--- config.mk ---
export PLATFORM = ihp-sg13g2
export DESIGN_NAME = arb_requester
export DESIGN_NICKNAME = d
export VERILOG_FILES = /design/src/rtl/arb_requester.sv
export SDC_FILE = /design/constraint.sdc
export NUM_CORES = 1
export LEC_CHECK = 0
export BUFFER_PORTS_ARGS = -buffer_cell sg13g2_buf_2
export CORE_ASPECT_RATIO = 1.25
export CORE_MARGIN = 20
export CORE_UTILIZATION = 35
export CTS_CLUSTER_SIZE = 8
export DETAILED_ROUTE_END_ITERATION = 8
export PLACE_DENSITY = 0.59
export SYNTH_ARGS = -nofsm -noshare
export SYNTH_HDL_FRONTEND = slang
export SYNTH_SLANG_ARGS = --single-unit
--- constraint.sdc ---
create_clock -name clk -period 1 [get_ports clk]
set_input_delay 0 -clock clk [delete_from_list [all_inputs] [get_ports clk]]
set_output_delay 0 -clock clk [all_outputs]
set_load 0.02 [all_outputs]
--- src/rtl/arb_requester.sv ---
// Two-channel burst requester in front of a registered fixed-priority arbiter (ch1 wins).
// Optional grant-wait timeout: define ARB_REQ_TIMEOUT_EN.

module arb_req_chan #(
    parameter int LEN_W   = 4,
    parameter int TIMEOUT = 16,
    parameter int ID      = 0
) (
    input  logic             clk,
    input  logic             rst,
    input  logic             job_valid,
    input  logic [LEN_W-1:0] job_len,
    input  logic [1:0]       grant,
    output logic             job_ready,
    output logic             request,
    output logic             beat,
    output logic             done,
    output logic             timeout_err
);
    localparam logic [1:0] IDLE = 2'd0;
    localparam logic [1:0] REQ  = 2'd1;
    localparam logic [1:0] XFER = 2'd2;
    localparam logic [1:0] REL  = 2'd3;
    localparam logic [1:0] MY_GNT = 2'(1 << ID);

    if (TIMEOUT < 1) begin : g_bad_timeout
        $error("TIMEOUT must be at least 1");
    end

    logic [1:0]       state, state_nxt;
    logic [LEN_W-1:0] remain;
    logic             req_q;
    logic             my_gnt, active, last, to_hit;

    // grant is only meaningful while we hold request; it lags by a cycle
    assign my_gnt    = (grant == MY_GNT);
    assign active    = (state == REQ) || (state == XFER);
    assign last      = (remain == LEN_W'(1));
    assign beat      = !rst && active && my_gnt;
    assign done      = beat && last;
    assign job_ready = !rst && (state == IDLE);
    assign request   = req_q && !rst;
    assign timeout_err = to_hit;

`ifdef ARB_REQ_TIMEOUT_EN
    localparam int TW = $clog2(TIMEOUT + 1);
    logic [TW-1:0] wait_cnt;

    assign to_hit = !rst && (state == REQ) && !my_gnt && (wait_cnt == TW'(TIMEOUT - 1));

    always_ff @(posedge clk) begin
        if (rst || state != REQ || my_gnt)
            wait_cnt <= '0;
        else
            wait_cnt <= wait_cnt + TW'(1);
    end
`else
    assign to_hit = 1'b0;
`endif

    always_comb begin
        state_nxt = state;
        case (state)
            IDLE: if (job_valid) state_nxt = REQ;
            REQ: begin
                if (my_gnt)      state_nxt = last ? REL : XFER;
                else if (to_hit) state_nxt = REL;
            end
            XFER: if (my_gnt && last) state_nxt = REL;
            default: state_nxt = IDLE;
        endcase
    end

    always_ff @(posedge clk) begin
        if (rst) begin
            state  <= IDLE;
            remain <= '0;
            req_q  <= 1'b0;
        end else begin
            state <= state_nxt;
            req_q <= (state_nxt == REQ) || (state_nxt == XFER);
            // zero-length jobs still move one beat
            if (state == IDLE && job_valid)
                remain <= (job_len == '0) ? LEN_W'(1) : job_len;
            else if (beat && !last)
                remain <= remain - LEN_W'(1);
        end
    end
endmodule

module arb_requester #(
    parameter int LEN_W   = 4,
    parameter int TIMEOUT = 16
) (
    input  logic               clk,
    input  logic               rst,
    input  logic [1:0]         job_valid,
    output logic [1:0]         job_ready,
    input  logic [2*LEN_W-1:0] job_len,
    output logic [1:0]         request,
    input  logic [1:0]         grant,
    output logic [1:0]         beat,
    output logic [1:0]         done,
    output logic [1:0]         timeout_err
);
    for (genvar i = 0; i < 2; i++) begin : g_chan
        arb_req_chan #(
            .LEN_W   (LEN_W),
            .TIMEOUT (TIMEOUT),
            .ID      (i)
        ) u_chan (
            .clk         (clk),
            .rst         (rst),
            .job_valid   (job_valid[i]),
            .job_len     (job_len[i*LEN_W +: LEN_W]),
            .grant       (grant),
            .job_ready   (job_ready[i]),
            .request     (request[i]),
            .beat        (beat[i]),
            .done        (done[i]),
            .timeout_err (timeout_err[i])
        );
    end
endmodule

--- ihp-sg13g2_excerpts/config.mk ---
# Some lines of ihp-sg13g2/config.mk
# The design's config.mk overrides what is set with ?=.
export DONT_USE_CELLS += \
sg13g2_lgcp_1 \
sg13g2_sighold \
sg13g2_slgcp_1 \
sg13g2_dfrbp_2
export CORE_MARGIN ?= 17.5
export PLACE_DENSITY ?= 0.65
export MIN_ROUTING_LAYER    ?= Metal2
export MAX_ROUTING_LAYER    ?= Metal5
--- ihp-sg13g2_excerpts/tech.lef ---
# Some lines of ihp-sg13g2/lef/sg13g2_tech.lef
LAYER Metal2
  TYPE ROUTING ;
  DIRECTION VERTICAL ;
  PITCH 0.48 ;
  WIDTH 0.20 ;
END Metal2
LAYER Metal3
  TYPE ROUTING ;
  DIRECTION HORIZONTAL ;
  PITCH 0.42 ;
  WIDTH 0.20 ;
END Metal3
LAYER Metal4
  TYPE ROUTING ;
  DIRECTION VERTICAL ;
  PITCH 0.48 ;
  WIDTH 0.20 ;
END Metal4
LAYER Metal5
  TYPE ROUTING ;
  DIRECTION HORIZONTAL ;
  PITCH 0.42 ;
  WIDTH 0.20 ;
END Metal5
# Some lines of ihp-sg13g2/lef/sg13g2_stdcell.lef
SITE CoreSite
  CLASS CORE ;
  SIZE 0.48 BY 3.78 ;
END CoreSite
--- ihp-sg13g2_excerpts/setRC.tcl ---
# Some lines of ihp-sg13g2/setRC.tcl
# Resistance in kohm and capacitance in pF, per um of wire. Final timing uses extracted values instead.
set_layer_rc -layer Metal2 -resistance 2.53519E-03 -capacitance 1.69121E-04
set_layer_rc -layer Metal3 -resistance 1.54329E-03 -capacitance 1.82832E-04
set_layer_rc -layer Metal4 -resistance 6.31424E-04 -capacitance 1.66454E-04
set_layer_rc -layer Metal5 -resistance 6.84051E-04 -capacitance 8.57431E-05
set_wire_rc -signal -resistance 2.07259E-03 -capacitance 1.73072E-04
set_wire_rc -clock -resistance 2.48603E-03 -capacitance 1.44812E-04
--- ihp-sg13g2_excerpts/cells.lib ---
/* Excerpt of the cell library that the flow read, with its values unchanged. Cells: for some kinds
   of gate, the type with the most total area after synthesis of the first run. Some cells of the
   worst setup path after synthesis of the first run are included. Delay tables are given for some
   arcs of that path, cut to the rows and columns near its slews and loads. Where several tables fit
   an arc's edges, the slowest sets its delay; tables that set no delay on this path are left out.
   The other tables are samples, cut to their first index points. Other cells, attributes and tables
   are omitted. */
/* ihp-sg13g2/lib/sg13g2_stdcell_typ_1p20V_25C.lib */
library (sg13g2_stdcell_typ_1p20V_25C) {
  delay_model : table_lookup;
  capacitive_load_unit (1,pf);
  leakage_power_unit : "1pW";
  time_unit : "1ns";
  voltage_unit : "1V";
  input_threshold_pct_fall : 50;
  input_threshold_pct_rise : 50;
  nom_temperature : 25;
  nom_voltage : 1.2;
  output_threshold_pct_fall : 50;
  output_threshold_pct_rise : 50;
  slew_lower_threshold_pct_fall : 20;
  slew_lower_threshold_pct_rise : 20;
  slew_upper_threshold_pct_fall : 80;
  slew_upper_threshold_pct_rise : 80;
  operating_conditions (sg13g2_stdcell_typ_1p20V_25C) {
    process : 1;
    temperature : 25;
    voltage : 1.2;
  }
  power_lut_template (POWER_7x7ds1) {
    variable_1 : input_transition_time;
    variable_2 : total_output_net_capacitance;
  }
  lu_table_template (TIMING_DELAY_7x7ds1) {
    variable_1 : input_net_transition;
    variable_2 : total_output_net_capacitance;
  }
  power_lut_template (passive_POWER_7x1ds1) {
    variable_1 : input_transition_time;
  }
  cell (sg13g2_a21oi_1) {
    area : 9.072;
    cell_leakage_power : 114.477;
    pin (Y) {
      direction : "output";
      function : "!((A1*A2)+B1)";
    }
    pin (A1) {
      direction : "input";
      capacitance : 0.00301392;
    }
    pin (A2) {
      direction : "input";
      capacitance : 0.00304949;
    }
    pin (B1) {
      direction : "input";
      capacitance : 0.00287829;
    }
  }
  cell (sg13g2_buf_1) {
    area : 7.2576;
    cell_leakage_power : 110.317;
    pin (X) {
      direction : "output";
      function : "A";
    }
    pin (A) {
      direction : "input";
      capacitance : 0.00226339;
    }
  }
  cell (sg13g2_dfrbpq_1) {
    area : 48.9888;
    cell_leakage_power : 510.516;
    pin (Q) {
      direction : "output";
      function : "IQ";
      timing () {
        related_pin : "CLK";
        timing_sense : non_unate;
        timing_type : rising_edge;
        cell_rise (TIMING_DELAY_7x7ds1) {
          index_1 ("0.0186, 0.0966");
          index_2 ("0.0234, 0.039");
          values ( \
            "0.221556, 0.264872", \
            "0.259702, 0.303134" \
          );
        }
      }
    }
    pin (CLK) {
      direction : "input";
      capacitance : 0.00276968;
      internal_power () {
        rise_power (passive_POWER_7x1ds1) {
          index_1 ("0.0186, 0.0966");
          values ( \
            "0.0110468, 0.0106605" \
          );
        }
      }
    }
    pin (D) {
      direction : "input";
      capacitance : 0.00141962;
    }
    pin (RESET_B) {
      direction : "input";
      capacitance : 0.00508666;
    }
    ff (IQ,IQN) {
      clear : "RESET_B'";
      clocked_on : "CLK";
      next_state : "D";
    }
  }
  cell (sg13g2_nand3_1) {
    area : 9.072;
    cell_leakage_power : 87.1848;
    pin (Y) {
      direction : "output";
      function : "!(A*B*C)";
      timing () {
        related_pin : "B";
        timing_sense : negative_unate;
        timing_type : combinational;
        cell_fall (TIMING_DELAY_7x7ds1) {
          index_1 ("0.0186, 0.0966, 0.174");
          index_2 ("0.001, 0.0234");
          values ( \
            "0.0533148, 0.188643", \
            "0.0793009, 0.223065", \
            "0.0964369, 0.254611" \
          );
        }
      }
      internal_power () {
        related_pin : "C";
        rise_power (POWER_7x7ds1) {
          index_1 ("0.0186, 0.0966");
          index_2 ("0.001, 0.0234, 0.039");
          values ( \
            "0.00232837, 0.00234017, 0.00230095", \
            "0.00211818, 0.00223454, 0.0022288" \
          );
        }
      }
    }
    pin (A) {
      direction : "input";
      capacitance : 0.00287977;
    }
    pin (B) {
      direction : "input";
      capacitance : 0.00300949;
    }
    pin (C) {
      direction : "input";
      capacitance : 0.00297917;
    }
  }
  cell (sg13g2_nor2_1) {
    area : 7.2576;
    cell_leakage_power : 82.9235;
    pin (Y) {
      direction : "output";
      function : "!(A+B)";
    }
    pin (A) {
      direction : "input";
      capacitance : 0.00304068;
    }
    pin (B) {
      direction : "input";
      capacitance : 0.00291906;
    }
  }
  cell (sg13g2_o21ai_1) {
    area : 9.072;
    pin (Y) {
      direction : "output";
      function : "!((A1+A2)*B1)";
      timing () {
        related_pin : "A1";
        timing_sense : negative_unate;
        timing_type : combinational;
        cell_rise (TIMING_DELAY_7x7ds1) {
          index_1 ("0.0966, 0.174");
          index_2 ("0.001, 0.0234");
          values ( \
            "0.0953483, 0.256032", \
            "0.113884, 0.283765" \
          );
        }
      }
    }
    pin (A1) {
      direction : "input";
      capacitance : 0.00337155;
    }
    pin (A2) {
      direction : "input";
      capacitance : 0.0033406;
    }
    pin (B1) {
      direction : "input";
      capacitance : 0.00320963;
    }
  }
  cell (sg13g2_xor2_1) {
    area : 14.5152;
    pin (X) {
      direction : "output";
      function : "(A^B)";
      timing () {
        related_pin : "A";
        timing_sense : positive_unate;
        timing_type : combinational;
        when : "!B";
        cell_rise (TIMING_DELAY_7x7ds1) {
          index_1 ("0.0186, 0.0966, 0.174");
          index_2 ("0.001, 0.0234");
          values ( \
            "0.0718354, 0.20564", \
            "0.108702, 0.241829", \
            "0.133612, 0.266107" \
          );
        }
      }
    }
    pin (A) {
      direction : "input";
      capacitance : 0.00574527;
    }
    pin (B) {
      direction : "input";
      capacitance : 0.00513561;
    }
  }
}
* After elaboration in Yosys (flattened, before gate mapping)
Cells that the tools add are included.
** Operators by class
- $add $sub $neg :: 2
- Equality and inequality tests :: 12
- Mux-type cells :: 16
- Reductions and logical operators :: 29
** Operator list (number)
- 4-bit two-way mux :: 6
- 1-bit logical AND :: 16
- 2-bit two-way mux :: 6
- 2-bit one-hot mux with 3 select lines :: 2
- 2-bit by 1-bit equality test with 1-bit output (second input constant) :: 5
- 2-bit equality test (second input constant) :: 5
- 4-bit by 1-bit equality test with 1-bit output (second input constant) :: 2
- 4-bit logical NOT :: 2
- 4-bit by 1-bit subtractor with 4-bit output (second input constant) :: 2
- 2-bit logical NOT :: 2
- 1-bit logical OR :: 4
- 2-bit nonzero test :: 2
- 1-bit logical NOT :: 3
- 1-bit two-way mux :: 2
** Storage, ports and cells
- Bits in registers :: 14
- Bits of input ports :: 14
- Output and inout bits :: 10

* Longest topological paths before layout
Gate-level depths: netlist of the first run.
- Word-level depth :: 7
- Depth in mapped cells :: 6
- Depth with buffers taken out :: 4

* By module
A second synthesis of the first run with hierarchy kept.
** Unflattened totals
- Cells, all modules :: 132
- Area total of the unflattened synthesis :: 1825.3 um^2
** By module, submodules not included
- arb_req_chan :: instances 2, cells an instance 66, area an instance 912.6 um^2, seq. area each 342.9 um^2

* Worst setup path before layout of the first run
Ideal clock, no wire load.
- Kind :: register -> register
- Start :: register g_chan[1].u_chan.state[0]
- End :: register g_chan[1].u_chan.remain[0]
- Setup time :: 127 ps
- Arrival :: 728 ps
- Data required time :: 873 ps
- Slack :: 145 ps
- Stages on the path, launching flop included :: 5
- Clock period less this slack :: 855 ps
- Cell sequence :: dfrbpq_1 xor2_1 nand3_1 o21ai_1 nand3_1
** Between the ends
- Longest elaborated chain between the ends :: 6
- Elaborated cells between the ends (all ways) :: 10
- Those cells by class :: eq/ne (2); mux (1); reduce/logical (7)
** Ends and longest elaborated chain
- start, declared :: line 30 : logic [1:0] state, state_nxt;
- start signal, assigned :: line 80 : state <= state_nxt;
- 2-bit by 1-bit equality test with 1-bit output or 2-bit equality test (tied branches) :: line 37 : assign active = (state == REQ) || (state == XFER);
- 1-bit logical OR :: line 37
- 1-bit logical AND (2 in series) :: line 39 : assign beat = !rst && active && my_gnt;
- 1-bit logical AND :: line 85 : else if (beat && !last)
- 2-bit nonzero test (no line)
- end signal, assigned :: line 84 : remain <= (job_len == '0) ? LEN_W'(1) : job_len;
- end signal, assigned :: line 86 : remain <= remain - LEN_W'(1);
- end, declared :: line 31 : logic [LEN_W-1:0] remain;
Parallel ways exist; a longest one is shown, timed or not.
A chain may end at the register's enable or synchronous reset.

* Final worst setup path of the first run
- Start :: register g_chan[0].u_chan.state[0]
- End :: output port done[0]
** Between the ends
- Longest elaborated chain between the ends :: 5
- Elaborated cells between the ends (all ways) :: 6
- Those cells by class :: eq/ne (2); reduce/logical (4)
** Ends and longest elaborated chain
- start, declared :: line 30
- start signal, assigned :: line 80
- 2-bit by 1-bit equality test with 1-bit output or 2-bit equality test (tied branches) :: line 37
- 1-bit logical OR (*) :: line 37
- 1-bit logical AND (*) (2 in series) :: line 39
- 1-bit logical AND (*) :: line 40 : assign done = beat && last;
- end, declared :: line 103 : output logic [1:0] done,
Every way passes the cells marked *; elsewhere a longest branch is shown, timed or not.

* The excerpt's cells in the synthesized netlist of the first run
** Instances and area
- dfrbpq_1 :: number 14, area of all instances 685.8 um^2
- nand3_1 :: number 13, area of all instances 117.9 um^2
- a21oi_1 :: number 12, area of all instances 108.9 um^2
- nor2_1 :: number 12, area of all instances 87.1 um^2
- buf_1 :: number 11, area of all instances 79.8 um^2
- o21ai_1 :: number 5, area of all instances 45.4 um^2
- xor2_1 :: number 2, area of all instances 29.0 um^2
- types not in the excerpt (25) :: number 69, area of all instances 689.4 um^2
- all cells :: number 138, area of all instances 1843.4 um^2

* Cell delays on the worst setup path before layout of the first run
Ideal clock, no wire load.
** Start of the path
- Kind :: register -> register
- Clock arrival at the launching flip-flop :: 0.0000 ns
** Arcs
- dfrbpq_1 :: arc CLK to Q, edge in and out rise to rise, input slew 0.0000 ns, fanout 8, load 0.0260 pF, arc delay 0.2196 ns
- xor2_1 :: arc A to X, edge in and out rise to rise, input slew 0.1135 ns, fanout 4, load 0.0119 pF, arc delay 0.1787 ns
- nand3_1 :: arc C to Y, edge in and out rise to fall, input slew 0.1300 ns, fanout 3, load 0.0089 pF, arc delay 0.1416 ns
- o21ai_1 :: arc A1 to Y, edge in and out fall to rise, input slew 0.1069 ns, fanout 1, load 0.0031 pF, arc delay 0.1131 ns
- nand3_1 :: arc B to Y, edge in and out rise to fall, input slew 0.0746 ns, fanout 1, load 0.0014 pF, arc delay 0.0747 ns
** End of the path
- Arrival :: 0.7278 ns
- Data required time :: 0.8728 ns
- Slack :: 0.1451 ns

==> reports/results.txt, run 1 <==
The run finished with clean final reports. The post-detailed-route via-to-cell ratio came out at 5.49. The remaining number of nets flagged by the antenna check after routing came out at 0. The number of clock buffers added by TritonCTS is 3.

Worst endpoint required time: 1.00 ns. At the end of the flow the core is filled with cells to 44.3%. For the depth of the CTS H-tree, the log shows 1. The number of design-rule violations left by the first detailed-router iteration is 27. Diode insertion count for antenna repair: 0. The proportion of power drawn by combinational gates was 17.1%; the clock sink count was 14. Highest fanout seen on the critical path: 7.

The die is 121 um tall. The relative contribution of sequential cells to total power was 65.2%. The worst min-delay path category was input port to flip-flop. The placeable core region is 0.00486 mm2. Total number of vias: 955.

IR analysis of the VDD net gives a maximum drop of 0.00492 V. The most used flip-flop cell after synthesis is sg13g2_dfrbpq_1. The maximum buffer depth of the clock tree came out at 2.

The run gives 938 as the via count of the first global-routing pass. For the internal power consumption, the log shows 1030 uW. Setup repair after global routing could not meet its margin everywhere. The total power divided by cell area is 603 mW/mm2, and the number of port buffers is 21.

Synthesis instantiated 32 different standard cells from the library. The first global-routing pass estimated 5480 um of wire. Across all register-to-register paths, the minimum setup slack is 0.08 ns. In this run the cell area of the synthesized design comes to 0.00184 mm2. The die covers 0.0127 mm2.

For this design, the CTS-stage hold fixing added 0 buffers. TritonCTS built the clock tree. In this run switching power makes up 21.0% of total power. The max-capacitance violation count is 0. The number of cells on the worst reg-to-reg path is 5.

Ranked by instance count, the synthesized netlist is headed by sg13g2_dfrbpq_1 (14), sg13g2_nand3_1 (13), sg13g2_a21oi_1 (12), sg13g2_nor2_1 (12), sg13g2_buf_1 (11). The share of synthesized area occupied by flip-flops and latches is 37.2%, and the hold-critical path depth is 3. The initial utilization of the core area, before any placement, comes to 37.9%.

The run gives 2820 um as the estimated wirelength of the detail-placed design. The clock arrives with 0.000297 ns of skew. The floorplan has 20 rows. Total DRC errors in the routed layout: 0. The logs give 0 for the global route total overflow and 91.1% for the relative slew slack. Derived from the worst setup path, the maximum achievable clock frequency is 1.07 GHz. After synthesis, the largest area contributor takes up 37.2% of total cell area. STA classifies the critical path startpoint as a flip-flop.

Entering global routing, the biggest net connects 9 pins. The tools report the well tap count as 0. sg13g2_dfrbpq_1 is the most common cell in the netlist. The area growth from synthesis to layout was 16.8%; the post-route standard cell area excluding fillers was 0.00215 mm2. The Yosys warning count is 1, and the share of total power in the clock network is 17.7%. After clock tree synthesis, the clock-pin slew on the worst setup and hold paths is 0.05 ns.

The largest total area in the synthesized netlist belongs to sg13g2_dfrbpq_1. The category of the critical setup timing path is flip-flop to output pin. For the pin with the worst max-slew slack, the measured transition is 0.223 ns. The run gives 272 uW as the switching power. The pre-antenna-repair detailed-routing pass consisted of 4 iterations. After technology mapping, the gate count stands at 138. After synthesis the netlist holds a flip-flop and latch count of 14. The final critical path takes up 93.2% of the cycle. For the worst-skew pair, the clock arrives at the later sink with an insertion delay of 0.18 ns.

Data on the critical path arrives at its endpoint at 0.93 ns. The share of cells above drive strength 1 works out to 20.1%. The tools report the clock tree root driver cell as sg13g2_buf_4. For the max-fanout violation count, the log shows 0. For the total routing usage reported by global routing, the log shows 3.87%. The number of antenna violations at the first check in global routing was 0.

The count of endpoints failing hold in the final timing report is 0. The final max-slew violation count was 0. The congestion estimate from routability-driven global placement came to 0.494.

The final critical delay including setup and external delays works out to 0.932 ns. After synthesis, the cell types taking the most area are sg13g2_dfrbpq_1 (37%), sg13g2_nand3_1 (6.4%), sg13g2_nand4_1 (5.9%). In this run the count of I/O pins placed on the die edge is 24.

In the final design database the tool counted 190 nets. Setup violations remaining at the end of the flow were counted as 0. The area of placed instances is 0.00208 mm2, and the detailed-route wire length per cell is 20.0 um. Measured along the x axis, the die boundary spans 105 um. In this run the static leakage power is 0.173 uW. The mean cell area of the mapped netlist is 13.4 um2. The tools report the aggregate routed wire length as 3490 um. The worst setup path is captured at an output pin.
[layout by cell type, fill, tap and decap left out]
cell type	count
sg13g2_dfrbpq_2	3
sg13g2_or3_1	1
sg13g2_nor3_1	6
sg13g2_nor2_1	12
sg13g2_nand4_1	10
sg13g2_and3_1	1
sg13g2_or3_2	2
sg13g2_nor2b_1	8
sg13g2_nor4_1	2
sg13g2_nand2_2	1
sg13g2_nand3_1	13
sg13g2_xnor2_1	1
sg13g2_a22oi_1	2
sg13g2_buf_1	10
sg13g2_buf_4	3
sg13g2_mux2_1	1
sg13g2_nor4_2	1
sg13g2_or2_2	1
sg13g2_a21o_1	1
sg13g2_tielo	2
sg13g2_nand3b_1	2
sg13g2_and2_1	3
sg13g2_inv_1	7
sg13g2_or2_1	3
sg13g2_nand2_1	6
sg13g2_a21oi_1	12
sg13g2_tiehi	14
sg13g2_nor2b_2	1
sg13g2_o21ai_1	5
sg13g2_dfrbpq_1	11
sg13g2_nand2b_1	4
sg13g2_buf_2	23
sg13g2_xor2_1	2
[cells by family after synthesis]
family          count (synthesis)  synth area share [%]
other cells                     2                 0.787
mux                             1                 0.984
xor+xnor                        3                  2.36
flops                          14                  37.2
simple gates                   77                  39.8
buf+inv                        21                  8.66
compound gates                 20                  10.2
[flip-flops by register name, summed over array words and instances, names as in the netlist]
signal                cells
g_chan.u_chan.remain      8
g_chan.u_chan.req_q       2
g_chan.u_chan.state       4
[power groups by stage]
stage / sequential (uW) / combinational [uW] / clock, uW
final: 847 / 222 / 230
after global routing: 850 / 247 / 257
after CTS: 843 / 219 / 240
after detailed placement: 855 / 216 / 0
after global placement: 853 / 213 / 0
after floorplan: 849 / 158 / 0
[final cells by class]
class	instances	area, um2
Clock buffer	3	43.5
Fill cell	331	2710
Inverter	7	38.1
Multi-Input combinational cell	101	983
Sequential cell	14	691
Tie cell	16	116
Timing Repair Buffer	33	281
[per-stage QoR]
step | cells | total power (uW) | worst slack, ns | hold WS, ns | setup TNS, ns
2_1_floorplan | 152 | 1010 | 0.145 | 0.138 | 0
4_1_cts | 172 | 1300 | 0.00925 | 0.0294 | 0
3_5_place_dp | 168 | 1070 | 0.0941 | 0.222 | 0
6_report | 174 | 1300 | 0.0682 | 0.0332 | 0
3_3_place_gp | 168 | 1070 | 0.117 | 0.228 | 0
5_1_grt | 174 | 1350 | -0.00275 | 0.0399 | -0.00275
[final timing paths]
kind	startpoint	end
worst max register to register	g_chan[1].u_chan.state[1]	g_chan[1].u_chan.remain[1]
worst max-delay path	g_chan[0].u_chan.state[0]	done[0]
worst min register to register	g_chan[1].u_chan.remain[3]	g_chan[1].u_chan.remain[3]
worst min-delay path	job_len[1]	g_chan[0].u_chan.remain[1]
[per-layer routing]
| metal | GRT usage, % | share of wire, % | vias to the layer above | wire length (um) |
|---|---|---|---|---|
| Metal5 | 0 | 0 | - | 0 |
| Metal4 | 0 | 1.1 | 0 | 39 |
| Metal3 | 5.88 | 43 | 15 | 1510 |
| Metal2 | 10.2 | 56 | 403 | 1940 |
| Metal1 | - | - | 537 | - |
[worst max-delay path: stages, from the launching register on]
cell	delay [ns]
sg13g2_dfrbpq_2	0.22
sg13g2_xnor2_1	0.13
sg13g2_or3_2	0.19
sg13g2_inv_1	0.05
sg13g2_and2_1	0.08
sg13g2_buf_2	0.09
[what timing repair did]
| action | in CTS | in global routing |
|---|---|---|
| setup buffers | 1 | 2 |
| resized for setup | 0 | 3 |
| setup endpoints to repair | 1 | 5 |
| pin swaps | 0 | 3 |
| cloned | 0 | 0 |
Power figures use the tool's default switching activity.
==> run 2: changes to the inputs <==
--- a/config.mk
+++ b/config.mk
@@ -6,12 +6,14 @@
 export NUM_CORES = 1
 export LEC_CHECK = 0
 export BUFFER_PORTS_ARGS = -buffer_cell sg13g2_buf_2
+export CELL_PAD_IN_SITES_DETAIL_PLACEMENT = 1
+export CELL_PAD_IN_SITES_GLOBAL_PLACEMENT = 2
 export CORE_ASPECT_RATIO = 1.25
 export CORE_MARGIN = 20
-export CORE_UTILIZATION = 35
+export CORE_UTILIZATION = 33
 export CTS_CLUSTER_SIZE = 8
 export DETAILED_ROUTE_END_ITERATION = 8
-export PLACE_DENSITY = 0.59
+export PLACE_DENSITY = 0.83
 export SYNTH_ARGS = -nofsm -noshare
 export SYNTH_HDL_FRONTEND = slang
 export SYNTH_SLANG_ARGS = --single-unit
==> reports/results.txt, run 2 (synthesis gave the netlist of run 1 again) <==
Transition time of the tightest slew-check pin: 0.208 ns (was 0.223 ns). Hold-critical path depth: 3 (unchanged). The clock slew seen by the registers of the worst setup and hold paths is 0.05 ns (about the same).

The Metal2 layer wirelength in the final routing came out at 2210 um (was 1940 um). The Metal3 routed wirelength is 1560 um (was 1510 um), and the total placed cells including tap cells is 170 (was 168). The logs give 0 (unchanged) for the count of endpoints failing hold in the final timing report and 35.1% (was 37.9%) for the starting density of the core. The max-fanout violation count was 0 (unchanged); the global route total overflow was 0 (unchanged). The via count of the first global-routing pass came out at 1004 (was 938). Most used cells in the layout excluding fill and tap cells: sg13g2_buf_2 (22), sg13g2_tiehi (14), sg13g2_nand3_1 (13), sg13g2_dfrbpq_1 (13), sg13g2_buf_1 (13) (was sg13g2_buf_2 (23), sg13g2_tiehi (14), sg13g2_nand3_1 (13)).

Endpoint of the lowest-slack register-to-register path: g_chan[1].u_chan.remain[1] (unchanged). The startpoint of the most critical hold path was job_len[1] (unchanged). The run gives 77 (was 27) as the number of design-rule violations left by the first detailed-router iteration.

The die extent in x works out to 107 um (was 105 um). TritonCTS built the clock tree. The startpoint type of the worst setup path was a flip-flop (unchanged). Diode insertion count for antenna repair: 0 (unchanged). The run gives 6040 um (was 5480 um) as the first-pass GRT wire length.

Final critical delay including setup and external delays: 0.945 ns (was 0.932 ns). The run gives 411 (was 331) as the total of fill cells in the finished design. The category of the critical setup timing path is flip-flop to output pin (unchanged). The run gives 0.00526 mm2 (was 0.00486 mm2) as the placeable core region. The launch instance of the worst register-to-register path is g_chan[1].u_chan.state[1] (unchanged).

The most common cell after layout, fill and taps aside was sg13g2_buf_2 (unchanged). The area taken by multi-input logic gates is 983 um2 (unchanged), and the setup TNS is 0 ns (unchanged). The logs give 0.0132 mm2 (was 0.0127 mm2) for the die area and 3820 um (was 3490 um) for the aggregate routed wire length. Clock sink count: 14 (unchanged). The die boundary height is 124 um (was 121 um). The remaining number of nets flagged by the antenna check after routing is 0 (unchanged). The total Metal4 wirelength after detailed routing is 53 um (was 39 um).

The clock tree root driver cell is sg13g2_buf_4 (unchanged). The maximum operating frequency was 1.06 GHz (was 1.07 GHz). The flop-to-flop setup slack was 0.06 ns (was 0.08 ns); the final max-slew violation count was 0 (unchanged). The run gives 21 (was 20) as the number of standard-cell rows in the floorplan. The tools report the category of the worst setup path capture point as an output pin (unchanged).

The detailed-route wire length per cell is 21.7 um (was 20.0 um), and the leakage power is 0.182 uW (was 0.173 uW). The pin count of the biggest net entering global routing came out at 9 (unchanged). The depth of the CTS H-tree is 1 (unchanged). The post-detailed-route via-to-cell ratio was 5.49 (about the same). The endpoint of the worst hold path is g_chan[0].u_chan.remain[1] (unchanged).

The max-capacitance violation count was 0 (unchanged). Worst min-delay path category: input port to flip-flop (unchanged). The final RePlAce weighted congestion came out at 0.497 (was 0.494). The total power divided by cell area works out to 604 mW/mm2 (was 603 mW/mm2). The sequential standard cell area was 688 um2 (was 691 um2); the number of antenna violations at the first check in global routing was 0 (unchanged).

The total setup violations reported at the end of the flow is 0 (unchanged), and the worst reg-to-reg path cell count is 5 (unchanged). The later-pin clock latency in the skew report was 0.18 ns (about the same). The largest register by flop count was g_chan.u_chan.remain (unchanged). The estimated wirelength of the detail-placed design is 3160 um (was 2820 um).

The flow ran to the end, and the final reports show no timing, DRC or antenna violations. Detailed-router iteration count before antenna repair: 4 (unchanged). Area of placed instances: 0.00209 mm2 (was 0.00208 mm2). The logs give 0.00347 V (was 0.00492 V) for the worst-case vdd ir drop and 4.05% (was 3.87%) for the total routing usage reported by global routing. The number of port buffers is 21 (unchanged), and the post-layout net count is 192 (was 190). Setup repair after global routing left no endpoint under its margin. The share of cells above drive strength 1 is 18.2% (was 20.1%).

The tools report the post-route standard cell area excluding fillers as 0.00216 mm2 (was 0.00215 mm2). The count of placed standard cells in the final layout, fillers left out was 176 (was 174); the total number of vias was 967 (was 955). The relative slew slack came out at 91.7% (was 91.1%). The area growth from synthesis to layout was 17.3% (was 16.8%). Registers with the most flip-flops: g_chan.u_chan.remain (8), g_chan.u_chan.state (4), g_chan.u_chan.req_q (2) (unchanged). The CTS buffer count was 3 (unchanged); the cts-stage hold buffer count was 0 (unchanged). The worst endpoint required time is 1.00 ns (about the same), and the worst path arrival time is 0.94 ns (was 0.93 ns).

For the well tap count, the log shows 0 (unchanged). The final cycle utilization of the critical path is 94.5% (was 93.2%), and the maximum buffer depth of the clock tree is 2 (unchanged). The total DRC errors in the routed layout is 0 (unchanged), and the final clock skew is 0.00328 ns (was 0.000297 ns). The highest fanout seen on the critical path works out to 7 (unchanged). The I/O pin count was 24 (unchanged). Number of flip-flops under the largest register name: 8 (unchanged).
## run 2: cell count changes in the layout (fill, tap and decap cells not counted)
| cell | delta |
|---|---|
| sg13g2_dfrbpq_2 | -2 |
| sg13g2_buf_2 | -1 |
| sg13g2_buf_1 | +3 |
| sg13g2_dfrbpq_1 | +2 |
## run 2: worst max-delay path by stage
| stage | startpoint | slack [ns] | endpoint | cells past startpoint |
|---|---|---|---|---|
| floorplan | g_chan[1].u_chan.state[0] | 0.15 | g_chan[1].u_chan.remain[0] | 4 |
| global placement | g_chan[0].u_chan.state[0] | 0.09 | g_chan[0].u_chan.remain[1] | 4 |
| detailed placement | g_chan[0].u_chan.state[0] | 0.08 | g_chan[0].u_chan.remain[1] | 4 |
| CTS | g_chan[1].u_chan.state[1] | 0.001 | done[1] | 5 |
| global route | g_chan[1].u_chan.state[0] | 0.001 | g_chan[1].u_chan.remain[1] | 5 |
| finish | g_chan[0].u_chan.state[0] | 0.06 | done[0] | 5 |
## run 2: stage by stage
stage          hold slack (ns)  worst slack (ns)  total power, uW  utilization, %
2_1_floorplan            0.138             0.145             1010               -
5_1_grt                 0.0365           0.00124             1370            41.1
3_5_place_dp             0.232            0.0753             1080            39.8
6_report                0.0397            0.0554             1310            41.1
3_3_place_gp             0.221            0.0900             1070            39.8
4_1_cts                 0.0365          0.000974             1320            40.7
## run 2: critical path, stage by stage, from the launching register on
cell and delay, ns:
sg13g2_dfrbpq_2 0.22, sg13g2_xnor2_1 0.13, sg13g2_or3_2 0.19, sg13g2_inv_1 0.05, sg13g2_and2_1 0.08, sg13g2_buf_2 0.10
## run 2: cell type report
| class | count | share of cell area [%] |
|---|---|---|
| Sequential cell | 14 | 31.8 |
| Clock buffer | 3 | 2.01 |
| Multi-Input combinational cell | 101 | 45.5 |
| Timing Repair Buffer | 35 | 13.6 |
| Tie cell | 16 | 5.37 |
| Inverter | 7 | 1.76 |
## run 2: what timing repair did
action / CTS / global route
setup endpoints to repair: 2 / 3
setup buffers: 0 / 3
pin swaps: 1 / 2
gates resized for setup: 1 / 0
## run 2: report_power, final
part	switching (uW)	internal, uW
logic	128	98.5
clock network	123	111
registers	28.1	817
total	280	1030
## run 2: layer usage
metal | track usage, % | share of wire, % | vias up
Metal5 | 0 | 0 | -
Metal1 | - | - | 542
Metal3 | 6.00 | 41 | 19
Metal2 | 10.7 | 58 | 406
Metal4 | 0 | 1.4 | 0
==> run 3: changes to the inputs <==
==> constraint.sdc (replaced) <==
create_clock -name clk -period 1 [get_ports clk]
set_input_delay 0 -clock clk [delete_from_list [all_inputs] [get_ports clk]]
set_output_delay 0 -clock clk [all_outputs]
set_load 0.005 [all_outputs]
==> reports/results.txt, run 3 (synthesis gave the netlist of run 1 again) <==
The run gives 3950 um (was 3820 um) as the aggregate routed wire length. The tools report the overall power as 1290 uW (was 1310 uW). The clock sink count is 14 (unchanged).

The number of port buffers was 21 (unchanged); the number of antenna violations at the first check in global routing was 0 (unchanged). The run gives 21 (unchanged) as the number of standard-cell rows in the floorplan. The highest cell delay on the worst timing path came out at 0.20 ns (was 0.22 ns).

Die area: 0.0132 mm2 (unchanged). The via count of the first global-routing pass was 1014 (was 1004). CTS buffer count: 3 (unchanged). The detailed-route wire length per cell was 22.6 um (was 21.7 um). Worst min-delay path category: input port to flip-flop (unchanged).

The final clock skew is 0.00133 ns (was 0.00328 ns). The logs give 0.95 ns (was 0.94 ns) for the worst path arrival time and 0 (unchanged) for the well tap count. The clock slew seen by the registers of the worst setup and hold paths is 0.05 ns (about the same), and the total setup violations reported at the end of the flow is 0 (unchanged). The global route total overflow came out at 0 (unchanged).

The tools report the clock tree root driver cell as sg13g2_buf_4 (unchanged). For the total number of vias, the log shows 997 (was 967). The run gives 0 (unchanged) as the total DRC errors in the routed layout. The tools report the total of fill cells in the finished design as 406 (was 411).

The die boundary height works out to 124 um (unchanged). The tools report the detailed-router iteration count before antenna repair as 4 (unchanged). The post-detailed-route via-to-cell ratio was 5.70 (was 5.49). Final cycle utilization of the critical path: 95.1% (was 94.5%). For the worst-case vdd ir drop, the log shows 0.00647 V (was 0.00347 V). The cts-stage hold buffer count was 0 (unchanged); the setup TNS was 0 ns (unchanged). The tools report the pin count of the biggest net entering global routing as 9 (unchanged).

For the relative slew slack, the log shows 88.1% (was 91.7%). The startpoint type of the worst setup path is a flip-flop (unchanged). TritonCTS built the clock tree. The leakage power is 0.182 uW (about the same). The startpoint of the most critical hold path was job_len[1] (unchanged). The maximum operating frequency is 1.05 GHz (was 1.06 GHz).

The logs give 191 (was 192) for the post-layout net count and 1 (unchanged) for the depth of the CTS H-tree. The buffers plus inverters on the worst setup path works out to 2 (unchanged). The run finished with clean final reports.

The highest fanout seen on the critical path was 4 (was 7). Gate family responsible for the most delay along the worst path: flip-flops (was simple AND/OR/NAND/NOR gates). The cell with the largest stage delay on the worst path is sg13g2_dfrbpq_2 (unchanged).

The area growth from synthesis to layout works out to 17.0% (was 17.3%). The max-fanout violation count is 0 (unchanged), and the die extent in x is 107 um (unchanged). Most used cells in the layout excluding fill and tap cells: sg13g2_buf_2 (21), sg13g2_tiehi (14), sg13g2_nand3_1 (13), sg13g2_buf_1 (13) (was sg13g2_buf_2 (22), sg13g2_tiehi (14), sg13g2_nand3_1 (13), sg13g2_dfrbpq_1 (13), sg13g2_buf_1 (13)). The tools report the count of endpoints failing hold in the final timing report as 0 (unchanged). The most common cell after layout, fill and taps aside was sg13g2_buf_2 (unchanged). For the total routing usage reported by global routing, the log shows 4.20% (was 4.05%). Transition time of the tightest slew-check pin: 0.297 ns (was 0.208 ns). The remaining number of nets flagged by the antenna check after routing is 0 (unchanged), and the I/O pin count is 24 (unchanged).

The starting density of the core was 35.1% (unchanged). The worst endpoint required time was 1.00 ns (about the same). The run gives 40 (was 77) as the number of design-rule violations left by the first detailed-router iteration.

The estimated wirelength of the detail-placed design was 3230 um (was 3160 um). The final critical delay including setup and external delays came out at 0.951 ns (was 0.945 ns). The post-layout worst setup margin was 0.0490 ns (was 0.0554 ns). Setup repair after global routing could not meet its margin everywhere. The flop-to-flop setup slack was 0.05 ns (was 0.06 ns). The worst slack at placement came out at 0.0781 ns (was 0.0753 ns). The total power divided by cell area came out at 599 mW/mm2 (was 604 mW/mm2). The tools report the category of the worst setup path capture point as an output pin (unchanged). For the placeable core region, the log shows 0.00526 mm2 (unchanged). Worst path cell trace: xor2_1 -> nand3_1 -> buf_1 -> nor2b_1 -> buf_2 (was xnor2_1 -> or3_2 -> inv_1 -> and2_1 -> buf_2).

The share of cells above drive strength 1 was 18.9% (was 18.2%); the later-pin clock latency in the skew report was 0.17 ns (was 0.18 ns). The category of the critical setup timing path was flip-flop to output pin (unchanged). The number of flip-flops under the largest register name came out at 8 (unchanged). The tools report the first-pass GRT wire length as 6180 um (was 6040 um).

The diode insertion count for antenna repair is 0 (unchanged). Max-capacitance violation count: 0 (unchanged). Startpoint of the worst setup timing path: g_chan[1].u_chan.state[1] (was g_chan[0].u_chan.state[0]). The tools report the launch instance of the worst register-to-register path as g_chan[1].u_chan.state[1] (unchanged). Registers with the most flip-flops: g_chan.u_chan.remain (8), g_chan.u_chan.state (4), g_chan.u_chan.req_q (2) (unchanged).

The run gives 0.0415 ns (was 0.0397 ns) as the worst hold-check slack. The largest register by flop count is g_chan.u_chan.remain (unchanged). The final max-slew violation count is 0 (unchanged).

The run gives 0.498 (was 0.497) as the final RePlAce weighted congestion. For the maximum buffer depth of the clock tree, the log shows 2 (unchanged).
==> run 3: worst paths after layout <==
| check | endpoint | cells after the start |
|---|---|---|
| worst min-delay path | g_chan[0].u_chan.remain[1] | 3 |
| worst max-delay path | done[1] | 5 |
| worst max register to register | g_chan[1].u_chan.remain[0] | 5 |
| worst min register to register | g_chan[1].u_chan.remain[3] | 2 |
==> run 3: area by class of cell <==
cell class	instances	area [um2]	area share (%)
inverter	7	38.1	1.77
clock buffer	3	43.5	2.02
multi-input combinational	101	983	45.6
timing repair buffer	34	285	13.2
sequential	14	691	32.0
tie	16	116	5.38
==> run 3: tightest hold or removal path: stages <==
cell,delay (ns)
sg13g2_buf_2,0.06
sg13g2_o21ai_1,0.09
sg13g2_a21oi_1,0.04
==> run 3: metal layers <==
metal	global-route usage, %	vias up	share of wire, %	wire length (um)
Metal1	-	541	-	-
Metal2	11.1	436	57	2240
Metal3	6.23	20	41	1620
Metal4	0	0	2.2	87
Metal5	0	-	0	0
==> run 3: what timing repair did <==
item	4_1_cts	5_1_grt
setup endpoints to repair	0	6
setup buffers	0	2
hold endpoints to repair	0	0
gates resized for setup	0	3
==> run 3: report_power, final <==
| part | total, uW | switching (uW) | internal (uW) |
|---|---|---|---|
| clock network | 227 | 116 | 111 |
| logic | 217 | 121 | 95.7 |
| registers | 847 | 28.6 | 819 |
| total | 1290 | 266 | 1030 |
==> run 3: per-stage QoR <==
step / cells / util [%] / area (um2)
finish: 175 / 41.0 / 2160
global route: 175 / 41.0 / 2160
CTS: 173 / 40.6 / 2140
detailed placement: 170 / 39.8 / 2090
global placement: 170 / 39.8 / 2090
floorplan: 152 / - / 1950
